$ cat src/rtl/alu_pkg.sv
// Shared ALU definitions: datapath widths and operation codes for alu and alu_arbiter.
package alu_pkg;

    localparam int DATA_W = 32;
    localparam int OP_W   = 4;

    localparam logic [OP_W-1:0] OP_ADD  = 4'h0;
    localparam logic [OP_W-1:0] OP_SUB  = 4'h1;
    localparam logic [OP_W-1:0] OP_OR   = 4'h2;
    localparam logic [OP_W-1:0] OP_XOR  = 4'h3;
    localparam logic [OP_W-1:0] OP_AND  = 4'h4;
    localparam logic [OP_W-1:0] OP_SLTU = 4'h5;
    localparam logic [OP_W-1:0] OP_SLT  = 4'h6;
    localparam logic [OP_W-1:0] OP_SRL  = 4'h7;
    localparam logic [OP_W-1:0] OP_SRA  = 4'h8;
    localparam logic [OP_W-1:0] OP_SLL  = 4'h9;
    localparam logic [OP_W-1:0] OP_SLA  = 4'hA;
    localparam logic [OP_W-1:0] OP_SGEU = 4'hB;
    localparam logic [OP_W-1:0] OP_SGE  = 4'hC;

endpackage

$ cat src/rtl/alu.sv
// Combinational ALU shared by the arbiter; undefined op codes return zero.
module alu #(
    parameter int DATA_W = alu_pkg::DATA_W,
    parameter int OP_W   = alu_pkg::OP_W
) (
    input  logic [OP_W-1:0]   op,
    input  logic [DATA_W-1:0] x,
    input  logic [DATA_W-1:0] y,
    output logic [DATA_W-1:0] result
);
    import alu_pkg::*;

    logic [4:0] sh;
    logic       lt_u;
    logic       lt_s;

    always_comb begin
        sh     = y[4:0];
        lt_u   = x < y;
        lt_s   = $signed(x) < $signed(y);
        result = '0;
        case (op)
            OP_ADD:  result = x + y;
            OP_SUB:  result = x - y;
            OP_OR:   result = x | y;
            OP_XOR:  result = x ^ y;
            OP_AND:  result = x & y;
            OP_SLTU: result = {{(DATA_W-1){1'b0}}, lt_u};
            OP_SLT:  result = {{(DATA_W-1){1'b0}}, lt_s};
            OP_SRL:  result = x >> sh;
            OP_SRA:  result = DATA_W'($signed(x) >>> sh);
            OP_SLL:  result = x << sh;
            // arithmetic left shift fills with zeros, same as logical
            OP_SLA:  result = x << sh;
            OP_SGEU: result = {{(DATA_W-1){1'b0}}, ~lt_u};
            OP_SGE:  result = {{(DATA_W-1){1'b0}}, ~lt_s};
            default: result = '0;
        endcase
    end

endmodule

$ cat src/rtl/alu_arb_pick.sv
// One-hot grant between two eligible ports; pointer names the preferred port.
module alu_arb_pick (
    input  logic [1:0] eligible,
    input  logic       pointer,
    output logic [1:0] grant
);

    always_comb begin
        grant = 2'b00;
        if (pointer && eligible[1]) begin
            grant = 2'b10;
        end else if (eligible[0]) begin
            grant = 2'b01;
        end else if (eligible[1]) begin
            grant = 2'b10;
        end
    end

endmodule

$ cat src/rtl/alu_arbiter.sv
// Two-port front end sharing one ALU with 1-cycle registered response slots.
// Define ALU_ARBITER_RR_EN for round-robin; otherwise port 0 has fixed priority.
module alu_arbiter #(
    parameter int DATA_W = alu_pkg::DATA_W,
    parameter int OP_W   = alu_pkg::OP_W
) (
    input  logic              clk,
    input  logic              reset_n,

    input  logic              req0_valid,
    output logic              req0_ready,
    input  logic [OP_W-1:0]   req0_op,
    input  logic [DATA_W-1:0] req0_x,
    input  logic [DATA_W-1:0] req0_y,
    output logic              rsp0_valid,
    input  logic              rsp0_ready,
    output logic [DATA_W-1:0] rsp0_result,

    input  logic              req1_valid,
    output logic              req1_ready,
    input  logic [OP_W-1:0]   req1_op,
    input  logic [DATA_W-1:0] req1_x,
    input  logic [DATA_W-1:0] req1_y,
    output logic              rsp1_valid,
    input  logic              rsp1_ready,
    output logic [DATA_W-1:0] rsp1_result
);
    import alu_pkg::*;

    logic [1:0]        eligible;
    logic [1:0]        grant;
    logic              pointer;
    logic [OP_W-1:0]   alu_op;
    logic [DATA_W-1:0] alu_x;
    logic [DATA_W-1:0] alu_y;
    logic [DATA_W-1:0] alu_result;

    // A full slot is still eligible when it drains in the same cycle.
    assign eligible[0] = reset_n & req0_valid & (~rsp0_valid | rsp0_ready);
    assign eligible[1] = reset_n & req1_valid & (~rsp1_valid | rsp1_ready);

    alu_arb_pick u_pick (
        .eligible (eligible),
        .pointer  (pointer),
        .grant    (grant)
    );

    assign req0_ready = grant[0];
    assign req1_ready = grant[1];

    assign alu_op = grant[1] ? req1_op : req0_op;
    assign alu_x  = grant[1] ? req1_x  : req0_x;
    assign alu_y  = grant[1] ? req1_y  : req0_y;

    alu #(
        .DATA_W (DATA_W),
        .OP_W   (OP_W)
    ) u_alu (
        .op     (alu_op),
        .x      (alu_x),
        .y      (alu_y),
        .result (alu_result)
    );

`ifdef ALU_ARBITER_RR_EN
    always_ff @(posedge clk) begin
        if (!reset_n) begin
            pointer <= 1'b0;
        end else if (grant != 2'b00) begin
            pointer <= grant[0];
        end
    end
`else
    assign pointer = 1'b0;
`endif

    always_ff @(posedge clk) begin
        if (!reset_n) begin
            rsp0_valid  <= 1'b0;
            rsp0_result <= '0;
            rsp1_valid  <= 1'b0;
            rsp1_result <= '0;
        end else begin
            if (grant[0]) begin
                rsp0_valid  <= 1'b1;
                rsp0_result <= alu_result;
            end else if (rsp0_ready) begin
                rsp0_valid  <= 1'b0;
            end
            if (grant[1]) begin
                rsp1_valid  <= 1'b1;
                rsp1_result <= alu_result;
            end else if (rsp1_ready) begin
                rsp1_valid  <= 1'b0;
            end
        end
    end

endmodule

$ cat config.mk
export PLATFORM = ihp-sg13g2
export DESIGN_NAME = alu_arbiter
export DESIGN_NICKNAME = d
export VERILOG_FILES = /design/src/rtl/alu_pkg.sv /design/src/rtl/alu.sv /design/src/rtl/alu_arb_pick.sv /design/src/rtl/alu_arbiter.sv
export SDC_FILE = /design/constraint.sdc
export NUM_CORES = 1
export LEC_CHECK = 0
export BUFFER_PORTS_ARGS = -buffer_cell sg13g2_buf_4
export CAP_MARGIN = 10
export CORE_ASPECT_RATIO = 0.5
export CORE_MARGIN = 17
export CORE_UTILIZATION = 40
export DETAILED_ROUTE_END_ITERATION = 10
export PLACE_DENSITY = 0.58
export SYNTH_ARGS = -nofsm -noshare
export SYNTH_HDL_FRONTEND = slang
export SYNTH_SLANG_ARGS = --single-unit
export TNS_END_PERCENT = 5
$ cat constraint.sdc
create_clock -name clk -period 10 [get_ports clk]
set_input_delay 2 -clock clk [delete_from_list [all_inputs] [get_ports clk]]
set_output_delay 2 -clock clk [all_outputs]
set_load 0.005 [all_outputs]
## Word level (Yosys, flattened, before mapping)

Index checks and enable logic that the tools add are counted.

- Bits in latches: 0
- Bits in read-only memories: 0
- Input port bits: 142
- Memory bits (writable): 0
- Memories: 0
- Output and inout port bits: 68
- Register bits after elaboration: 66

- Eq/ne operators: 12
- Add/sub/neg operators: 2
- $lt $le $gt $ge: 2
- Multipliers: 0
- Div/mod/pow operators: 0
- Reductions and logical operators: 4
- Shifts and indexed selects: 3
- Bitwise logic cells: 13
- Muxes and demuxes: 10

Operator list:

| cell | number |
|---|---|
| $pmux 32 s12 | 1 |
| $lt 32x32->1 | 2 |
| $mux 32 | 2 |
| $add 32x32->32 | 1 |
| $and 32x32->32 | 1 |
| $or 32x32->32 | 1 |
| $shl 32x5->32 | 1 |
| $shr 32x5->32 | 1 |
| $sshr 32x5->32 | 1 |
| $sub 32x32->32 | 1 |
| $xor 32x32->32 | 1 |
| $eq 4x4->1 const B | 5 |
| $eq 4x3->1 const B | 4 |
| $eq 4x2->1 const B | 2 |
| $and 1x1->1 | 4 |
| $eq 4x1->1 const B | 1 |
| $logic_not 4->1 | 1 |
| $mux 1 | 4 |
| $mux 2 | 2 |
| $mux 4 | 1 |
| $not 1->1 | 4 |
| $reduce_bool 2->1 | 2 |
| $or 1x1->1 | 2 |
| $reduce_or 2->1 | 1 |

## Logic depth before layout (Yosys ltp)

Gate-level depths: netlist of run 1.

- Word-level depth: 9
- Gate-level depth with buffers: 28
- Depth with buffers taken out: 17

## Modules after synthesis

Synthesis of run 1 repeated with hierarchy kept, for this count alone.

- Cells, all modules: 1,883
- Area, all modules: 21,522.7 um^2

By module, submodules not included:

| module | times used | area each (um^2) | seq. area each (um^2) | cells an instance |
|---|---|---|---|---|
| alu | 1 | 14,722.3 | 0.0 | 1,513 |
| alu_arbiter | 1 | 6,767.7 | 3,233.3 | 366 |
| alu_arb_pick | 1 | 32.7 | 0.0 | 4 |

## Least setup slack after synthesis of run 1

OpenSTA, ideal clock, no wires.

- Kind: input to output
- Start point: in rsp0_ready
- End point: out req1_ready
- Required time: 8,000 ps
- Cell stages on the path: 21
- Data arrival time: 4,023 ps
- Path slack: 3,977 ps
- Cell sequence: nand2b_2 -> nand2_2 -> buf_8 -> nand4_1 -> buf_4 -> inv_4 -> buf_16 -> buf_16 -> buf_8 -> buf_8 -> buf_8 -> buf_4 -> buf_8 -> buf_4 -> buf_4 -> buf_4 -> buf_2 -> buf_4 -> buf_4 -> buf_4 -> buf_1

- Cells in the longest elaborated chain, start to end: 3

RTL lines:

| item | RTL line | RTL |
|---|---|---|
| start: declaration | alu_arbiter.sv:16 | `input logic rsp0_ready,` |
| $or 1x1->1 | alu_arbiter.sv:39 | `assign eligible[0] = reset_n & req0_valid & (~rsp0_valid \| rsp0_ready);` |
| $and 1x1->1 | alu_arbiter.sv:39 |  |
| $mux 2 | alu_arb_pick.sv:12 | `end else if (eligible[0]) begin` |
| end: declaration | alu_arbiter.sv:20 | `output logic req1_ready,` |

No other way between the ends.

## Worst setup path in the final report of run 1

- Start point: in rsp0_ready
- End point: reg rsp0_result[0]

- Cells in the longest elaborated chain, start to end: 7

RTL lines:

| item | RTL line | RTL |
|---|---|---|
| $or 1x1->1 * | alu_arbiter.sv:39 |  |
| $and 1x1->1 * | alu_arbiter.sv:39 |  |
| $mux 2 * | alu_arb_pick.sv:12 |  |
| $mux 32, or another cell as far along | alu_arbiter.sv:52 | `assign alu_x = grant[1] ? req1_x : req0_x;` |
| $lt 32x32->1, or another cell as far along | alu.sv:19 | `lt_u = x < y;` |
| $not 1->1, or another cell as far along | alu.sv:35 | `OP_SGEU: result = {{(DATA_W-1){1'b0}}, ~lt_u};` |
| $pmux 32 s12 | alu.sv:22 | `case (op)` |
| end signal: assignment | alu_arbiter.sv:86 | `rsp0_result <= alu_result;` |
| end: declaration | alu_arbiter.sv:17 | `output logic [DATA_W-1:0] rsp0_result,` |

Mark *: on every way between the ends. The rest lies on a longest branch, timed or not.
A chain may end at the register's enable or synchronous reset.

==> metrics, run 1 <==
slowest stage delay, CP 0.42 ns; clk slew on worst S/H paths about 0.020 ns; die height a little over 200 um; post-route cell area approximately 27,000 um2; Root Buffer buf_16; largest net degree at the start of global routing 17; Synth Warn # 1; most used cell, CP buf_1; number of port buffers 209; global-route wire length before repair 110.8 mm; slowest CP cell nand4_1; buffer and inverter count on the worst path 7; period utilisation layout a little over three fifths; placed standard-cell area 25,840 um2; WP data required 10.09 ns; Max Buffers Root-to-Sink 2; crit-path max FO 8; final WL approximately 76 mm; die area roughly 78,000 um2; share of the synthesized area in the top cell type a little over an eighth; register area share after synthesis 13.71%; Final Hold Fails 0; critical path startpoint category primary input; skew final 0.003259 ns; drt first pass iters 5; Setup Viol. Count Final 0; CTS tree built; post-synth top area cell dfrbpq_1; Cell Chain, Critical Path buf_4 -> nand2b_2 -> nand2_2 -> nand4_1 -> inv_4 -> buf_1 -> buf_1 -> buf_1 -> buf_1 -> buf_1 -> mux2_1 -> nor2_2 -> a22oi_1 -> o21ai_1 -> a21oi_1 -> nor4_1 -> a221oi_1 -> o21ai_1 -> o21ai_1 -> or2_1 -> a221oi_1 -> and4_1 -> a21oi_1; hold depth 2; placed wire-length estimate 65.61 mm; critical path arrival 6.36 ns; critical path's top delay family compound AO/OA/AOI/OAI gates; CP endpoint kind flip-flop; syn avg cell area roughly 11 um2; wire length per cell 32.74 um; Layout Nets 2,454; Max Slew Vio Count 0; hold buffers post-CTS 0; I/O Pins 210; row count 44; die width 377.4 um; actual slew at the worst max-slew pin between 0.6 and 0.7 ns; cells after synthesis 2,114; post-route minimum period 6.279 ns; GP Congestion just under 0.6; Metal4 WL 3.080 mm; Slew Limit Headroom 75.11%; initial DRC count 1,114; vias in the first global route 15,260; Post-route DRC 0; RSZ-0062 raised after global routing no; Taps Inserted 0; PD cells 48.71 nW/um2; max layer used Metal5; Synth Flop Type dfrbpq_1; synthesized cell area 23,590 um2; post_cts resized 0; Register-to-Register Path Depth 22; #FFs+latches synth between 60 and 70; Sink Count 66; Metal2 WL 32.85 mm; Area Growth Syn to Fin 13.14%; proportion of layout cells with a drive suffix above 1 10.28%; max-fanout violation count 1; TNS Setup 0 ns; status finished with violations; Max Fclk 159.3 MHz; routed vias 15,380; Routed Metal3 length 39.26 mm; Core Region 57,000 um2; Starting Density 41.38%; Setup Fix Bufs, Post-CTS 0; All-Layer GR Usage 12.31%; GR Overflow Total 0; post-route antenna net violation count 0; Leak 2006 nW; routed vias/inst roughly 6.6; failing checks max-fanout violations; Hold WC Path Type reg -> reg; VDD IR max approximately 2500 uV; initial antenna violation count 0; total number of H-tree levels 4; # diodes 0; Cell variety after synth 39; fin util 46.82%; Setup CP Type in -> reg; Max Cap Viol 0; worst skew pair latency 0.21 ns; total CTS buffers 17; WP depth 23; Synth area leaders dfrbpq_1 (14%), mux2_1 (11%), o21ai_1 (10%)
cell usage in the layout, fill, tap and decap left out, types with 40 or more instances in the layout:
cell type	n
buf_4	209
nand3_1	70
nor3_1	62
and2_1	66
nor2_1	228
dfrbpq_1	66
nand2_1	217
a21oi_1	240
o21ai_1	265
nand2b_1	58
mux2_1	142
inv_1	89
a221oi_1	54
tiehi	66
buf_1	166
xnor2_1	54
a21o_1	40
worst register-to-register path, delay by kind of cell (launching register included):
kind | cells | stage delay [ns]
AO/OA/AOI/OAI | 8 | 1.56
AND/OR/NAND/NOR | 7 | 1.30
buffers and inverters | 6 | 1.20
multiplexers | 1 | 0.23
flip-flops | 1 | 0.19
final timing paths:
path	startpoint	endpoint	slack [ns]
max	rsp0_ready	rsp0_result[0]	3.72
max reg2reg	rsp0_valid	rsp0_result[0]	5.42
min reg2reg	rsp0_result[6]	rsp0_result[6]	0.30
min	rsp0_result[6]	rsp0_result[6]	0.30
registers in the layout (all words and copies together) (netlist names):
register,flops
rsp0_valid,1
rsp1_result,32
rsp0_result,32
rsp1_valid,1
where the power goes:
group | switching [mW] | internal, mW | total, mW
clock | 0.0968 | 0.249 | 0.347
sequential | 0.00759 | 0.380 | 0.388
combinational | 0.344 | 0.221 | 0.565
total | 0.448 | 0.850 | 1.30
area by class of cell:
cell class,count,area (um2)
Fill cell,3707,30320
Multi-Input combinational cell,1709,17460
Timing Repair Buffer,376,4248
Sequential cell,66,3233
Clock buffer,17,771.1
Tie cell,66,479.0
Inverter,76,419.1
Clock inverter,14,76.20
cells by family after synthesis:
kind of cell | after synthesis | synth area share [%]
buf+inv | 338 | 12.24
xor+xnor | 85 | 5.231
flops | 66 | 13.71
mux | 151 | 12.30
simple gates | 831 | 29.55
other cells | 1 | 0.03077
compound gates | 642 | 26.94
metal layers:
| metal | global-route usage [%] | vias to the layer above |
|---|---|---|
| Metal1 | - | 7663 |
| Metal2 | 25.54 | 7156 |
| Metal3 | 23.19 | 511 |
| Metal4 | 0.2538 | 45 |
| Metal5 | 0.3928 | - |
synth_stat cells (5+ instances only):
| cell type | count |
|---|---|
| o21ai_1 | 265 |
| a21oi_1 | 240 |
| nor2_1 | 228 |
| nand2_1 | 217 |
| buf_1 | 158 |
| mux2_1 | 142 |
| inv_1 | 75 |
| buf_2 | 73 |
| nand3_1 | 70 |
| and2_1 | 66 |
| dfrbpq_1 | 66 |
| nor3_1 | 62 |
| nand2b_1 | 58 |
| a221oi_1 | 54 |
| xnor2_1 | 54 |
| a21o_1 | 40 |
| a22oi_1 | 39 |
| nor2b_1 | 37 |
| xor2_1 | 31 |
| buf_4 | 20 |
| or2_1 | 20 |
| nand4_1 | 16 |
| and3_1 | 13 |
| nor4_1 | 13 |
| and4_1 | 9 |
| nand3b_1 | 9 |
| mux4_1 | 8 |
| buf_8 | 6 |
| buf_16 | 5 |
through the flow:
step / hold slack [ns] / std cells / setup WS (ns) / total power, mW
floorplan: 0.2746 / 2179 / 3.977 / 0.7682
global placement: 0.2937 / 2293 / 3.483 / 0.9431
detailed placement: 0.2933 / 2293 / 3.389 / 0.9408
CTS: 0.3010 / 2324 / 3.610 / 1.291
global route: 0.3179 / 2324 / 3.486 / 1.360
finish: 0.3026 / 2324 / 3.721 / 1.300
Power figures use the tool's default switching activity.
==> inputs of run 2 (changes only) <==
- clock period: 10 -> 6.15 ns (I/O delays scaled with it)
==> run 2 against run 1 <==
- the flow still finishes with violations (max-fanout violations)
- critical path depth is 2 lower
- count of clock-buffer cells in the layout stayed put
- via count is 0.23% lower
- die area stayed put
- total power is 62% higher
- global-route usage hardly changed
- cell count hardly changed
- core utilization hardly changed
- first-iteration DRC count is 4.6% higher
- clock skew hardly changed
- sequential power is 62% higher
- critical endpoint is now rsp1_result[30]
- highest routed layer unchanged
==> metrics, run 2 (synthesis results as in run 1) <==
status finished with violations; failing checks max-fanout violations; Setup Viol. Count Final 0; routed vias/inst 6.595; Max Buffers Root-to-Sink 2; CP endpoint kind flip-flop; GR Overflow Total 0; Leak between 2000 and 2500 nW; global-route wire length before repair 110.1 mm; Sink Count 66; final WL 75.70 mm; skew final 0.003374 ns; TNS Setup 0 ns; GP Congestion 0.6255; CTS tree built; critical path arrival 5.02 ns; Switching Fraction 34.36%; Register-to-Register Path Depth 20; total internal power 1.382 mW; All-Layer GR Usage 12.26%; largest net degree at the start of global routing 17; I/O Pins 210; period utilisation layout roughly four fifths; crit-path max FO 8; most frequent cells in the layout o21ai_1 (265), a21oi_1 (240), nor2_1 (228), nand2_1 (217), buf_4 (209); Taps Inserted 0; Final Hold Fails 0; die height 205.7 um; drt first pass iters 5; wire length per cell 32.55 um; top flop regs rsp0_result: 32 flops, rsp1_result: 32 flops; Setup Fix Bufs, Post-CTS 0; actual slew at the worst max-slew pin 0.7966 ns; Core Region between 50,000 and 60,000 um2; Hold WC Path Type reg -> reg; Worst R2R Start rsp0_valid; total number of H-tree levels 4; placed wire-length estimate 64.51 mm; Hold Path Sink rsp0_result[14]; RSZ-0062 raised after global routing no; post-route antenna net violation count 0; PD cells 78.99 nW/um2; power share of the sequential group between 20 and 30%; die area 77,640 um2; Max Slew Vio Count 0; Slew Limit Headroom about two thirds; max-fanout violation count 1; Psw approximately 0.72 mW; initial DRC count 1,165; hold buffers post-CTS 0; combinational power share 43.3%; Max Cap Viol 0; row count 44; # diodes 0; proportion of layout cells with a drive suffix above 1 10.32%; fillcell total 3,697; die width between 300 and 400 um; Max Fclk 202.4 MHz; post-route minimum period 4.941 ns; reg2reg setup slack 2.13 ns; routed vias about 15,000; VDD IR max approximately 4300 uV; critical path startpoint category primary input; hold depth 2; reg2reg end rsp1_result[30]; worst skew pair latency 0.21 ns; Area Growth Syn to Fin 13.21%; Placed Cells 2,295; hold path start rsp0_result[14]; total CTS buffers 17; Setup CP Type in -> reg; Layout Nets around 2,500; Post-route DRC 0; initial antenna violation count 0; clock power share between 20% and 30%; number of port buffers around 210; Final Instance Count excl. Fillers 2,326; Root Buffer buf_16; WP data required between 6 and 7 ns; clk slew on worst S/H paths 0.02 ns; most common cell after layout, fill and taps aside o21ai_1; post_cts resized 0; Starting Density 41.38%; vias in the first global route between 15,000 and 20,000
==> run 2: area by class of cell <==
type	instances	area [um2]	area share, %
Multi-Input combinational cell	1709	17460	65.39
Timing Repair Buffer	378	4264	15.97
Sequential cell	66	3233	12.11
Clock buffer	17	771.1	2.888
Tie cell	66	479.0	1.794
Inverter	76	419.1	1.570
Clock inverter	14	76.20	0.2854
==> run 2: per-stage QoR <==
step	setup slack, ns	utilization (%)	power (mW)	instance area, um2	hold slack [ns]
final	1.209	46.85	2.109	26700	0.3038
after CTS	1.297	46.85	2.095	26700	0.3054
after global placement	1.154	45.36	1.525	25860	0.2951
after floorplan	1.667	-	1.249	24060	0.2746
after global routing	0.9370	46.85	2.209	26700	0.3160
after detailed placement	1.077	45.36	1.524	25860	0.2976
==> run 2: routing by layer <==
metal   share of wire, %  global-route usage, %  vias up  wire [um]
Metal3                51                  23.05      515      38550
Metal5               1.4                 0.4452        -       1057
Metal2                44                  25.48     7091      32960
Metal4               4.1                 0.1876       67       3130
Metal1                 -                      -     7666          -
==> run 2: power by group through the flow <==
| stage | combinational (mW) | clock [mW] | sequential, mW |
|---|---|---|---|
| floorplan | 0.618 | 0 | 0.630 |
| global placement | 0.890 | 0 | 0.635 |
| detailed placement | 0.890 | 0 | 0.635 |
| CTS | 0.893 | 0.571 | 0.630 |
| global route | 0.986 | 0.590 | 0.632 |
| finish | 0.914 | 0.565 | 0.630 |
==> run 2: how the worst max path moves through the flow <==
stage / from / endpoint / slack [ns] / cells after the start
3_5_place_dp: rsp0_ready / rsp0_result[0] / 1.08 / 19
2_1_floorplan: rsp0_ready / req1_ready / 1.67 / 21
3_3_place_gp: rsp0_ready / rsp0_result[20] / 1.15 / 22
6_report: rsp0_ready / rsp1_result[30] / 1.21 / 21
5_1_grt: rsp0_ready / rsp0_result[30] / 0.94 / 21
4_1_cts: rsp0_ready / rsp0_result[20] / 1.30 / 22
==> run 2: critical path, cell delays in order <==
cell,delay [ns]
buf_4,0.05
nand2b_2,0.12
nand2_2,0.07
nand4_1,0.31
inv_4,0.18
buf_2,0.19
buf_1,0.14
buf_1,0.20
buf_1,0.18
o21ai_1,0.18
a22oi_1,0.21
nor2_1,0.08
a22oi_1,0.10
nand2_1,0.10
a221oi_1,0.46
o21ai_1,0.24
o21ai_1,0.32
o21ai_1,0.17
xor2_1,0.13
a221oi_1,0.23
a21oi_1,0.11
==> inputs of run 3 (changes only) <==
- PLACE_DENSITY: 0.58 -> 0.6
- clock period: 6.15 -> 4.42 ns (I/O delays scaled with it)
==> run 3 against run 2 <==
- the flow still finishes with violations (max-fanout violations)
- count of clock-buffer cells in the layout unchanged
- clock skew rose by 0.0025 ns
- sequential cell count unchanged
- sequential power is 39% higher
- global-route usage decreased by 0.14 points
- non-clock buffer count rose by 43
- cell count is 1.8% higher
- critical path depth increased by 4
- via count increased by 1.0%
- critical endpoint is now rsp0_result[0]
- largest power group unchanged
- highest routed layer unchanged
==> metrics, run 3 (synthesis results as in run 1) <==
Max Fclk 238.1 MHz; Area Growth Syn to Fin 14.82%; Slew Limit Headroom 76.76%; GP Congestion roughly 0.61; largest net degree at the start of global routing 17; status finished with violations; die width around 380 um; GR Overflow Total 0; total CTS buffers 17; Setup Viol. Count Final 0; initial antenna violation count 0; placed wire-length estimate ~64 mm; critical path arrival 4.28 ns; hold depth 2; All-Layer GR Usage 12.12%; number of port buffers 209; Hold WC Path Type reg -> reg; vias in the first global route 15,380; total number of H-tree levels 4; WP data required ~4.5 ns; Core Region 57,000 um2; crit-path max FO 8; Hold Path Sink rsp1_result[2]; fillcell total 3,706; Max Slew Vio Count 0; final WL 74.68 mm; clk slew on worst S/H paths 0.02 ns; Max Cap Viol 0; period utilisation layout between 90% and 100%; Taps Inserted 0; CP endpoint kind flip-flop; Metal2 WL 33.52 mm; Starting Density 41.38%; Hold WS roughly 0.31 ns; placed standard-cell area 26,160 um2; most common cell after layout, fill and taps aside o21ai_1; Placed Cells 2,329; worst skew pair latency 0.21 ns; Final Hold Fails 0; critical path startpoint category primary input; VDD IR max 1893 uV; drt first pass iters 5; Post-route DRC 0; max-fanout violation count 1; die height 205.7 um; row count between 40 and 50; PD cells roughly 110 nW/um2; max layer used Metal5; post-route antenna net violation count 0; Leak 1982 nW; I/O Pins 210; hold path start rsp1_result[2]; post-route cell area 27,080 um2; wire length per cell around 32 um; Sink Count 66; reg2reg end rsp0_result[0]; top flop regs rsp0_result: 32 flops, rsp1_result: 32 flops; Max Buffers Root-to-Sink 2; Post-Place Worst Slack -0.1208 ns; skew final between 0.005 and 0.006 ns; Layout Nets ~2,500; CTS tree built; hold buffers post-CTS 0; failing checks max-fanout violations; die area 77,640 um2; Metal4 WL between 3 and 4 mm; Worst R2R Start rsp0_valid; Routed Metal3 length ~37 mm; actual slew at the worst max-slew pin 0.5828 ns; global-route wire length before repair 109.3 mm; Register-to-Register Path Depth 24; TNS Setup 0 ns; Root Buffer buf_16; reg2reg setup slack 0.81 ns; most frequent cells in the layout o21ai_1 (265), a21oi_1 (240), nor2_1 (228), nand2_1 (217), buf_4 (211); routed vias/inst between 6 and 7; Final Instance Count excl. Fillers around 2,400; proportion of layout cells with a drive suffix above 1 11.14%; initial DRC count 1,300; Setup CP Type in -> reg; # diodes 0; fin util a little under half; post-route minimum period 4.200 ns; routed vias 15,490; Final Power 2.940 mW; final setup margin 0.2202 ns
[run 3: critical path, stage by stage]
cell and delay [ns]:
buf_4 0.06, nand2b_2 0.12, nand2_2 0.05, nand4_1 0.09
buf_2 0.12, buf_2 0.12, inv_4 0.07, buf_4 0.13
buf_1 0.18, buf_1 0.18, mux2_1 0.22, nor2_2 0.08
a22oi_1 0.14, o21ai_1 0.19, a21oi_1 0.11, nor4_1 0.21
a221oi_1 0.20, buf_1 0.16, o21ai_1 0.11, o21ai_1 0.10
buf_2 0.12, or2_1 0.12, a221oi_1 0.21, and4_1 0.24
a21oi_1 0.08
[run 3: power by group]
group	internal [mW]	switching, mW
clock	0.563	0.220
sequential	0.860	0.0165
combinational	0.514	0.763
total	1.94	1.00
[run 3: metal layers]
metal	up-vias	GRT usage, %
Metal1	7753	-
Metal2	7128	26.58
Metal3	591	22.01
Metal4	22	0.3311
Metal5	-	0
[run 3: area by class of cell]
type                    instances  area (um2)  share of cell area, %
clock inverters                14       76.20                 0.2814
multi-input cells            1709       17460                  64.47
clock buffers                  17       771.1                  2.847
tie cells                      66       479.0                  1.769
repair buffers                421        4645                  17.15
inverters                      76       419.1                  1.548
flip-flops and latches         66        3233                  11.94
[run 3: worst max path at each step]
stage	start	to	slack, ns	cells past startpoint
final	rsp0_ready	rsp0_result[0]	0.22	25
after detailed placement	rsp0_ready	rsp0_result[0]	-0.12	19
after global routing	rsp0_ready	rsp0_result[0]	-0.02	25
after CTS	rsp0_ready	rsp0_result[0]	0.11	19
after global placement	rsp0_ready	rsp1_result[0]	0.005	20
after floorplan	rsp0_ready	req1_ready	0.63	21
[run 3: timing repair]
item / 4_1_cts / 5_1_grt
endpoints found under the setup margin: 0 / 14
setup buffers: 0 / 9
resized for setup: 0 / 0
endpoints found under the hold margin: 0 / 0
